$ cat src/rtl/sd_delay_timer.sv
// sd_delay_timer: multi-channel prescaled delay timer for the SD controller.
//
// All channels share one free-running prescaler. Each channel runs a
// start/finish level handshake: a start level seen in IDLE latches the
// channel's delay, and the channel then counts prescaler ticks. After
// times_q+1 ticks, finish rises and stays high until the next accepted start
// or an abort. done_pulse is high for the single clk on which finish rises.
// The timer is used for command/response timeouts and for init delays.
//
// Parameters
//   COUNT_SIZE     width of each channel's delay count and times field
//   PRESCALE_SIZE  width of the prescaler compare value
//   NUM_CH         number of independent delay channels
//
// Ports
//   clk         system clock; all state changes on posedge
//   rst         asynchronous reset, active-high
//   prescale    tick period is prescale+1 clk cycles; read live
//   start       per-channel start level (handshake request)
//   abort       per-channel cancel, level-sampled
//   times       per-channel delay; channel i is [i*COUNT_SIZE +: COUNT_SIZE]
//   finish      per-channel completion level (registered)
//   done_pulse  per-channel one-clk pulse, aligned with the rise of finish
//   busy        per-channel, high while that channel is counting
`timescale 1ns/1ps

module sd_delay_timer #(
    parameter int unsigned COUNT_SIZE    = 16,
    parameter int unsigned PRESCALE_SIZE = 8,
    parameter int unsigned NUM_CH        = 2
) (
    input  logic                         clk,
    input  logic                         rst,
    input  logic [PRESCALE_SIZE-1:0]     prescale,
    input  logic [NUM_CH-1:0]            start,
    input  logic [NUM_CH-1:0]            abort,
    input  logic [NUM_CH*COUNT_SIZE-1:0] times,
    output logic [NUM_CH-1:0]            finish,
    output logic [NUM_CH-1:0]            done_pulse,
    output logic [NUM_CH-1:0]            busy
);

    typedef enum logic [1:0] {
        StIdle  = 2'd0,
        StCount = 2'd1,
        StDone  = 2'd2
    } state_e;

    // ------------------------------------------------------------------
    // Shared prescaler
    // ------------------------------------------------------------------
    logic [PRESCALE_SIZE-1:0] pre_cnt_q;
    logic                     tick;

    // A >= compare rather than == means that if prescale is lowered below
    // the current count, the prescaler ticks on the next clk instead of
    // running all the way around before the next tick.
    assign tick = (pre_cnt_q >= prescale);

    always_ff @(posedge clk or posedge rst) begin
        if (rst) begin
            pre_cnt_q <= '0;
        end else if (tick) begin
            pre_cnt_q <= '0;
        end else begin
            pre_cnt_q <= pre_cnt_q + PRESCALE_SIZE'(1);
        end
    end

    // ------------------------------------------------------------------
    // Per-channel handshake FSMs
    // ------------------------------------------------------------------
    for (genvar i = 0; i < NUM_CH; i++) begin : g_ch
        state_e                  state_q;
        logic [COUNT_SIZE-1:0]   count_q;
        logic [COUNT_SIZE-1:0]   times_q;
        logic                    finish_q;
        logic                    done_q;
        logic [COUNT_SIZE-1:0]   times_slice;

        assign times_slice = times[i*COUNT_SIZE +: COUNT_SIZE];

        always_ff @(posedge clk or posedge rst) begin
            if (rst) begin
                state_q  <= StIdle;
                count_q  <= '0;
                times_q  <= '0;
                finish_q <= 1'b0;
                done_q   <= 1'b0;
            end else begin
                done_q <= 1'b0;
                case (state_q)
                    StIdle: begin
                        count_q <= '0;
                        if (abort[i]) begin
                            finish_q <= 1'b0;
                        end else if (start[i]) begin
                            // Delay is latched here; later changes to times
                            // do not affect this run.
                            times_q  <= times_slice;
                            finish_q <= 1'b0;
                            state_q  <= StCount;
                        end
                    end
                    StCount: begin
                        if (abort[i]) begin
                            state_q <= StIdle;
                        end else if (tick) begin
                            // Compare before increment so an all-ones delay
                            // completes without the count wrapping.
                            if (count_q == times_q) begin
                                finish_q <= 1'b1;
                                done_q   <= 1'b1;
                                state_q  <= StDone;
                            end else begin
                                count_q <= count_q + COUNT_SIZE'(1);
                            end
                        end
                    end
                    StDone: begin
                        if (abort[i]) begin
                            finish_q <= 1'b0;
                            state_q  <= StIdle;
                        end else if (!start[i]) begin
                            // finish stays high until the next accepted start.
                            state_q <= StIdle;
                        end
                    end
                    default: begin
                        state_q <= StIdle;
                    end
                endcase
            end
        end

        assign finish[i]     = finish_q;
        assign done_pulse[i] = done_q;
        assign busy[i]       = (state_q == StCount);
    end

endmodule

$ cat config.mk
export PLATFORM = asap7
export DESIGN_NAME = sd_delay_timer
export DESIGN_NICKNAME = d
export VERILOG_FILES = /design/src/rtl/sd_delay_timer.sv
export SDC_FILE = /design/constraint.sdc
export NUM_CORES = 1
export LEC_CHECK = 0
export BUFFER_PORTS_ARGS = -buffer_cell BUFx2_ASAP7_75t_R
export CAP_MARGIN = 20
export CORE_UTILIZATION = 30
export CORNER = BC
export DETAILED_ROUTE_END_ITERATION = 12
export HOLD_SLACK_MARGIN = 2.0
export PLACE_DENSITY = 0.52
export SLEW_MARGIN = 5
export SYNTH_ARGS = -nofsm -noshare
export SYNTH_HDL_FRONTEND = slang
export SYNTH_SLANG_ARGS = --single-unit
$ cat constraint.sdc
# times in ps, capacitances in fF
create_clock -name clk -period 230 [get_ports clk]
set_clock_uncertainty 5 [all_clocks]
set_input_delay 23 -clock clk [delete_from_list [all_inputs] [get_ports clk]]
set_output_delay 23 -clock clk [all_outputs]
set_load 1 [all_outputs]
==> reports/qor.csv, run 1 <==
metric,value,unit
status,finished with violations,
failing checks,negative setup slack,
worst vdd ir,4.301,mV
I/O pin count,52,
drt drc,0,
final setup fails,31,
post-route cell area,92.70,um^2
clock buffer depth,2,
Synth cell types,36,
Worst slew margin,0.6334,
Sink Count,80,
Final Cycle Share,1.097,
final worst setup slack,-22.23,ps
number of I/O port buffers,51,
MaxCap Viol Count,0,
hold crit path type,in -> async,
Slew Limit Fails,0,
CP Capture Type,flop,
adder-cell share of the synthesized area,0.003953,
cell area after synthesis,66.40,um^2
Placer Congestion,0.5308,
Vias per Instance,6.021,
DP Area,82.16,um^2
crit path kind,reg -> reg,
post-DR wirelength/cell,1.650,um
simple-gate share of the synthesized area,0.2367,
total wire length,1.414,mm
largest net degree at the start of global routing,35,
reg2reg setup slack,-22,ps
post-route insts no fill,857,
worst skew pair latency,49,ps
ys async rst share,1.000,
die area,284.8,um^2
clock root buffer,BUFx4,
Lkg Pwr,54.59,nW
post-synthesis cell count,451,
sequential fraction of the synthesis area,0.4567,
TritonRoute pass-1 iters,4,
Routed Antenna Nets,0,
Worst Path Required,260,ps
global-route wire length before repair,2.363,mm
Starting Density,0.3067,
Die Wd,16.88,um
compound-gate portion of the synthesized area,0.1487,
Mean Syn Cell Area,0.1472,um^2
startpoint types,flop,
CORE AREA,216.5,um^2
Iteration-0 DRC Markers,127,
All-Layer GR Usage,0.06344,
Fin. Hold Viols,0,
Final HPWL DP,986.4,um
area of the multi-input gates,33.33,um^2
CTS tree,built,
htree depth,3,
die span in y,16.88,um
share of layout cells above drive strength 1,0.5033,
prevailing post-synth register cell,DFFASRHQNx1,
crit path time final,252.2,ps
CTS Buf Count,9,
xor/xnor share of the synthesized area,0.08959,
unrepaired setup endpoints after global routing,true,
Seq cells post-synth,80,
f_max,3965,MHz
"Power, Total",0.001439,W
area delta synth->final,39.61,%
yosys warns,1,
nets,790,
Worst EP arrival,282,ps
Inst Count DP,743,
# fillers,1099,
number of global-route vias before repair,5016,
CP Max Fanout,8,
via count,5160,
diodes inserted,0,
Reg area,30.33,um^2
GRT overflow,0,
clock slew at reported path FFs,21,ps
Rows,54,
Power Dens Cells,15520,mW/mm^2
worst-margin pin slew,117.3,ps
main combinational cell family by area after synthesis,simple AND/OR/NAND/NOR gates,
==> cell type report <==
cell class | instances | area share
Sequential cell | 80 | 0.3271
Clock inverter | 4 | 0.003146
Multi-Input combinational cell | 299 | 0.3595
Tap cell | 108 | 0.03397
Inverter | 50 | 0.02391
Timing Repair Buffer | 224 | 0.1977
Clock buffer | 12 | 0.01683
Tie cell | 80 | 0.03775
==> per-stage QoR <==
step | TNS [ps] | worst slack (ps) | utilization | hold WS, ps
after CTS | -285.5 | -19.51 | 0.4163 | 2.226
after detailed placement | -260.0 | -15.31 | 0.3795 | 33.89
final | -381.0 | -22.23 | 0.4281 | 2.205
after floorplan | -523.6 | -21.10 | - | 22.62
after global placement | -196.7 | -11.42 | 0.3795 | 33.55
after global routing | -531.5 | -26.94 | 0.4281 | 2.303
==> worst paths after layout <==
path,from,endpoint,depth (start not counted)
min in group clk,times[25],g_ch[1].times_q[9]$_DFFE_PP0P_,4
max reg2reg,g_ch[0].count_q[1]$_DFFE_PP0P_,g_ch[0].count_q[6]$_DFFE_PP0P_,8
min,rst,g_ch[1].finish_q$_DFFE_PP0P_,3
max in group asynchronous,rst,g_ch[0].count_q[4]$_DFFE_PP0P_,4
min reg2reg,g_ch[1].finish_q$_DFFE_PP0P_,g_ch[1].finish_q$_DFFE_PP0P_,1
max,g_ch[0].count_q[1]$_DFFE_PP0P_,g_ch[0].count_q[6]$_DFFE_PP0P_,8
==> flip-flops by register name (all words and copies together), names as in the netlist <==
register / cells
pre_cnt_q: 8
g_ch.state_q: 4
g_ch.times_q: 32
g_ch.count_q: 32
g_ch.finish_q: 2
g_ch.done_q: 2
==> report_power, final <==
part	switching, W	internal (W)	total [W]
sequential	0.0000532	0.000472	0.000525
combinational	0.000213	0.000328	0.000542
clock	0.000192	0.000180	0.000372
==> layout by cell type, fill, tap and decap left out, types with 16 or more instances in the layout <==
master and count:
OR3x1 16, AO21x1 19, BUFx2 131, INVx1 48, XOR2x2 34, DFFASRHQNx1 80
OA21x2 38, TIEHIx1 80, OR4x1 16, BUFx3 82, NAND2x1 42, AND3x1 35
==> logic make-up (layout without fill, tap and decap cells) <==
logic type,count (synthesis),count (layout)
DFF,80,80
xor gates and xnor gates,37,37
and+or+nand+nor,171,173
AOI/OAI and AO/OA,87,87
other,1,80
adders and majority gates,2,2
buffers and inverters,73,290
==> synth_stat cells, drive strengths merged, types with 7 or more instances <==
library cell	count	area [um^2]
AND2	15	1.312
AND3	36	3.149
AO21	19	1.662
AO221	14	2.245
BUF	23	2.041
DFFASRHQN	80	30.33
INV	50	2.187
NAND2	47	4.112
NOR2	16	1.400
OA21	38	3.878
OR2	7	0.6124
OR3	18	1.589
OR4	17	1.750
XOR2	35	5.628
==> layer usage <==
layer	global-route usage	wire length (um)	vias to the layer above
M1	-	-	2038
M2	0.1525	615	2891
M3	0.1233	682	188
M4	0.01697	77	43
M5	0.01786	38	0
M6	0	0	0
M7	0	0	-
==> worst max-delay path, cell delays in order (launching register included) <==
cell and delay [ps]:
DFFASRHQNx1 48, XOR2x2 22, OR4x1 26, OR5x1 27, OR3x1 23, AO32x2 34, BUFx6f 21, AO21x1 19
AOI21x1 9
==> what timing repair did <==
| action | 4_1_cts | 5_1_grt |
|---|---|---|
| hold buffers | 72 | 8 |
| resized for setup | 6 | 18 |
| gates cloned | 2 | 2 |
| setup buffers | 6 | 9 |
| hold endpoints to repair | 71 | 8 |
| endpoints found under the setup margin | 31 | 35 |
| pin swaps | 12 | 42 |
No activity file was read; power rests on OpenSTA's default activity.
==> run 2, diff against run 1 <==
PLACE_DENSITY = default   (was 0.52)
clock period = 276 ps   (was 230 ps; I/O delays follow)
==> run 2 against run 1 <==
  * The flow now finishes without violations
  * Design area decreased by 9.6%
  * First-iteration DRC count increased by 25%
  * Non-clock buffer count decreased by 81
  * Worst setup slack improved by 29 ps
  * Routed wire length decreased by 6.2%
  * Total power decreased by 22%
  * Worst hold slack improved by 2.6 ps
  * Clock power decreased by 14%
  * Sequential share of layout area increased by 3.5 points
  * Critical path depth unchanged
  * Final cell count decreased by 9.7%
  * Maximum frequency decreased by 6.5%
  * Highest routed layer unchanged
==> reports/qor.csv, run 2 (synthesis gave the netlist of run 1 again) <==
metric,value,unit,change
largest net degree at the start of global routing,55,,+57%
diodes inserted,0,,unchanged
Fin. Hold Viols,0,,unchanged
All-Layer GR Usage,0.05812,,-0.005323
crit path kind,reg -> reg,,
global-route wire length before repair,2.144,mm,-9.3%
final setup fails,0,,-100%
r2r worst-path depth,8,,unchanged
startpoint types,flop,,
CP Max Fanout,28,,+20
via count,4776,,-7.4%
Sink Count,80,,unchanged
Lkg Pwr,43.86,nW,-20%
pre-CTS WS,10.96,ps,+26.27 ps
"commonest cells after routing, fill and taps aside","125 x BUFx2, 80 x DFFASRHQNx1, 80 x TIEHIx1",,
number of I/O port buffers,51,,unchanged
hold_sp,start[1],,
Power Dens Cells,13430,mW/mm^2,-13%
area of the multi-input gates,31.80,um^2,-4.6%
Iteration-0 DRC Markers,159,,+25%
worst setup path start,g_ch[0].count_q[11]$_DFFE_PP0P_,,
worst vdd ir,3.020,mV,-30%
Worst Path Required,305,ps,+45 ps
CP Capture Type,flop,,
status,finished clean,,
M4 routed WL,90,um,+17%
post-DR wirelength/cell,1.713,um,+3.8%
Reg area,30.33,um^2,unchanged
area delta synth->final,26.24,%,
htree depth,3,,unchanged
CTS tree,built,,
number of global-route vias before repair,4525,,-9.8%
post-CTS setup buffer count,0,,-6
Vias per Instance,6.171,,+2.5%
Starting Density,0.3067,,unchanged
Die Wd,16.88,um,unchanged
DP Area,76.62,um^2,-6.7%
clock buffer depth,2,,unchanged
TritonRoute pass-1 iters,4,,unchanged
MaxCap Viol Count,0,,unchanged
f_max,3709,MHz,-6.5%
clock root buffer,BUFx4,,
I/O pin count,52,,unchanged
worst-margin pin slew,99.14,ps,-18.18 ps
Placer Congestion,0.5485,,+3.3%
M3 routed WL,637,um,-6.6%
worst skew pair latency,49,ps,about the same
hold crit path type,in -> reg,,
CTS Buf Count,9,,unchanged
biggest regs,"g_ch.count_q (32), g_ch.times_q (32), pre_cnt_q (8)",,
Final Cycle Share,0.9770,,-0.1197
unrepaired setup endpoints after global routing,false,,
CTS resizes,0,,-6
cts hold-fix bufs,71,,-1.4%
post-route cell area,83.82,um^2,-9.6%
CORE AREA,216.5,um^2,unchanged
share of layout cells above drive strength 1,0.4189,,-0.08442
"Power, Total",0.001126,W,-22%
setup tns final,0,ps,+381.0 ps
die area,284.8,um^2,unchanged
nets,707,,-11%
"commonest non-fill, non-tap cell in the layout",BUFx2,,
clock slew at reported path FFs,18,ps,-3 ps
Final HPWL DP,951.8,um,-3.5%
die span in y,16.88,um,unchanged
GRT overflow,0,,unchanged
hold depth,4,,
Routed Antenna Nets,0,,unchanged
Rows,54,,unchanged
total wire length,1.326,mm,-6.2%
# fillers,1015,,-7.6%
Worst slew margin,0.6902,,+0.05680
drt drc,0,,unchanged
WL M2,562,um,-8.6%
crit path time final,269.6,ps,+17.42 ps
Slew Limit Fails,0,,unchanged
reg2reg start,g_ch[0].count_q[11]$_DFFE_PP0P_,,
final worst setup slack,6.354,ps,+28.58 ps
Worst EP arrival,298,ps,+17 ps
run 2: cell types whose count changed in the layout (fill, tap and decap cells not counted), moves of 3 or more:
cell,delta
BUFx6f,-8
NAND2x2,-5
BUFx2,-6
NAND2x1,+5
INVx3,-3
BUFx3,-65
run 2: power by group:
group	leakage [nW]	internal [W]	switching [W]
Sequential	8.85	0.000394	0.0000552
Clock	1.58	0.000170	0.000149
Combinational	33.4	0.000211	0.000147
run 2: worst paths after layout:
| kind | slack (ps) | to |
|---|---|---|
| max in group asynchronous | 171 | g_ch[1].times_q[14]$_DFFE_PP0P_ |
| hold reg to reg | 34 | g_ch[1].finish_q$_DFFE_PP0P_ |
| setup / recovery | 6 | g_ch[0].count_q[5]$_DFFE_PP0P_ |
| setup reg to reg | 6 | g_ch[0].count_q[5]$_DFFE_PP0P_ |
| hold / removal | 5 | g_ch[1].finish_q$_DFFE_PP0P_ |
| min in group asynchronous | 12 | pre_cnt_q[7]$_DFF_PP0_ |
run 2: layer usage:
layer  vias to the layer above  global-route usage  share of wire
M4                          39             0.01821          0.068
M5                           0             0.01643          0.027
M7                           -                   0              0
M6                           0                   0              0
M2                        2637              0.1389           0.42
M3                         231              0.1115           0.48
M1                        1869                   -              -
run 2: critical path, cell delays in order, from the launching register on:
cell and delay, ps:
DFFASRHQNx1 54, XOR2x2 24, OR4x1 25, OR5x1 26
OR3x1 24, AO32x1 25, BUFx6f 22, NAND2x1 21
AND3x1 20
run 2: cell type report:
| cell class | count | area share |
|---|---|---|
| multi-input combinational | 297 | 0.3794 |
| sequential | 80 | 0.3618 |
| timing repair buffer | 143 | 0.1299 |
| tie | 80 | 0.04175 |
| tap | 108 | 0.03757 |
| inverter | 50 | 0.02627 |
| clock buffer | 15 | 0.02244 |
| clock inverter | 1 | 0.0008697 |
run 2: per-stage QoR:
step	std cells	utilization	hold slack, ps
finish	774	0.3871	4.791
global route	774	0.3871	3.481
CTS	773	0.3868	2.776
detailed placement	686	0.3539	34.78
global placement	686	0.3539	33.74
floorplan	530	-	27.22
==> run 3, diff against run 2 <==
RECOVER_POWER = 100   (was default)
==> run 3 against run 2 <==
  * Sequential share of layout area up 0.10 points
  * Combinational power barely moved
  * Flip-flop and latch count is the same
  * Largest power group unchanged
  * Worst setup slack barely moved
  * Global-route usage is the same
  * Highest routed layer unchanged
  * Largest cell class unchanged
  * Final cell count did not move
  * Worst hold slack worse by 0.13 ps
  * Maximum frequency about the same
  * Utilization fell by 0.11 points
  * Die area stayed put
==> reports/qor.csv, run 3 (synthesis gave the netlist of run 1 again) <==
metric,value,unit,change
status,finished clean,,
die span in y,16.88,um,unchanged
CP Capture Type,flop,,
clock root buffer,BUFx4,,
Starting Density,0.3067,,unchanged
Slew Limit Fails,0,,unchanged
Iteration-0 DRC Markers,123,,-23%
number of global-route vias before repair,4525,,unchanged
MaxCap Viol Count,0,,unchanged
r2r worst-path depth,8,,unchanged
worst-margin pin slew,179.5,ps,+80.37 ps
Final HPWL DP,951.8,um,unchanged
die area,284.8,um^2,unchanged
RR Endpoint,g_ch[0].count_q[5]$_DFFE_PP0P_,,
htree depth,3,,unchanged
CP Max Fanout,28,,unchanged
post-route cell area,83.59,um^2,-0.28%
Worst EP arrival,298,ps,about the same
Vias per Instance,6.196,,+0.42%
Placer Congestion,0.5485,,unchanged
"slowest stage delay, CP",54,ps,about the same
clock buffer depth,2,,unchanged
share of layout cells above drive strength 1,0.4174,,-0.001502
Final Cycle Share,0.9769,,about the same
drt drc,0,,unchanged
nets,707,,unchanged
Power Dens Cells,13430,mW/mm^2,about the same
reg2reg setup slack,6,ps,about the same
crit path time final,269.6,ps,-0.03350 ps
worst vdd ir,3.034,mV,+0.45%
setup tns final,0,ps,unchanged
post-DR wirelength/cell,1.712,um,about the same
slowest CP cell,DFFASRHQNx1,,
number of I/O port buffers,51,,unchanged
hold crit path type,in -> reg,,
Crit path depth,8,,unchanged
unrepaired setup endpoints after global routing,false,,
I/O pin count,52,,unchanged
clock slew at reported path FFs,19,ps,about the same
Lkg Pwr,43.40,nW,-1.0%
All-Layer GR Usage,0.05812,,unchanged
Setup crit end,g_ch[0].count_q[5]$_DFFE_PP0P_,,
Worst slew margin,0.4390,,-0.2512
Worst Path Required,305,ps,about the same
DP Area,76.62,um^2,unchanged
area delta synth->final,25.89,%,
final setup fails,0,,unchanged
biggest regs,"g_ch.count_q (32), g_ch.times_q (32), pre_cnt_q (8)",,
Fin. Hold Viols,0,,unchanged
total wire length,1.325,mm,about the same
Sink Count,80,,unchanged
via count,4796,,+0.42%
Inst Count DP,686,,unchanged
worst skew pair latency,48,ps,about the same
startpoint types,flop,,
CP top delay family,simple AND/OR/NAND/NOR gates,,
diodes inserted,0,,unchanged
Die Wd,16.88,um,unchanged
CTS tree,built,,
"commonest non-fill, non-tap cell in the layout",BUFx2,,
global-route wire length before repair,2.144,mm,unchanged
TritonRoute pass-1 iters,4,,unchanged
Rows,54,,unchanged
CORE AREA,216.5,um^2,unchanged
f_max,3709,MHz,about the same
crit path kind,reg -> reg,,
GRT overflow,0,,unchanged
"commonest cells after routing, fill and taps aside","132 x BUFx2, 80 x DFFASRHQNx1, 80 x TIEHIx1",,
post-route insts no fill,774,,unchanged
largest net degree at the start of global routing,55,,unchanged
CTS resizes,0,,unchanged
Worst Path Buf+Inv,1,,unchanged
worst setup path start,g_ch[0].count_q[11]$_DFFE_PP0P_,,
Routed Antenna Nets,0,,unchanged
crit-path cells,"XOR2x2, OR4x1, OR5x1, OR3x1, AO32x1, BUFx6f, NAND2x1, AND3x1",,
CTS Buf Count,9,,unchanged
reg2reg start,g_ch[0].count_q[11]$_DFFE_PP0P_,,
run 3: cell types whose count changed in the layout (fill, tap and decap cells not counted):
cell	previous run	this run
BUFx3	17	12
BUFx2	125	132
BUFx6f	3	1
INVx2	1	0
INVx1	49	50
run 3: cell type report:
| type | instances | area [um^2] |
|---|---|---|
| Clock buffer | 15 | 1.881 |
| Clock inverter | 1 | 0.07290 |
| Fill cell | 1016 | 132.9 |
| Inverter | 50 | 2.187 |
| Multi-Input combinational cell | 297 | 31.80 |
| Sequential cell | 80 | 30.33 |
| Tap cell | 108 | 3.149 |
| Tie cell | 80 | 3.499 |
| Timing Repair Buffer | 143 | 10.67 |
run 3: worst min-delay path by stage:
stage	depth (start not counted)	from	slack, ps	end
3_3_place_gp	1	g_ch[1].finish_q$_DFFE_PP0P_	34	g_ch[1].finish_q$_DFFE_PP0P_
6_report	4	start[1]	5	g_ch[1].finish_q$_DFFE_PP0P_
4_1_cts	3	rst	3	pre_cnt_q[4]$_DFF_PP0_
2_1_floorplan	2	abort[0]	27	g_ch[0].state_q[0]$_DFFE_PP0P_
3_5_place_dp	1	g_ch[1].finish_q$_DFFE_PP0P_	35	g_ch[1].finish_q$_DFFE_PP0P_
5_1_grt	4	start[1]	3	g_ch[1].finish_q$_DFFE_PP0P_
run 3: per-stage QoR:
stage,utilization,hold slack [ps],setup slack [ps],total power [W]
detailed placement,0.3539,34.78,10.96,0.0007933
global placement,0.3539,33.74,14.81,0.0007896
finish,0.3861,4.662,6.388,0.001123
global route,0.3861,3.481,1.784,0.001161
CTS,0.3868,2.776,8.539,0.001132
floorplan,-,27.22,22.25,0.0007430
run 3: tightest hold or removal path: cells and delay by family:
kind                   cells  cell delay, ps
AO/OA/AOI/OAI              2              21
buffers and inverters      2              23
run 3: timing repair:
item | CTS | global route
setup buffers | 0 | 0
hold buffers | 71 | 1
endpoints found under the setup margin | 0 | 0
hold endpoints to repair | 65 | 3
run 3: report_power, final:
group	switching (W)	total (W)	leakage (nW)	internal, W
sequential	0.0000550	0.000449	8.85	0.000394
clock	0.000149	0.000319	1.58	0.000170
combinational	0.000147	0.000355	33.0	0.000208
run 3: metal layers:
| layer | part of all wire | track usage | routed length, um |
|---|---|---|---|
| M7 | 0 | 0 | 0 |
| M2 | 0.42 | 0.1389 | 557 |
| M6 | 0 | 0 | 0 |
| M4 | 0.069 | 0.01821 | 91 |
| M5 | 0.027 | 0.01643 | 36 |
| M3 | 0.48 | 0.1115 | 640 |
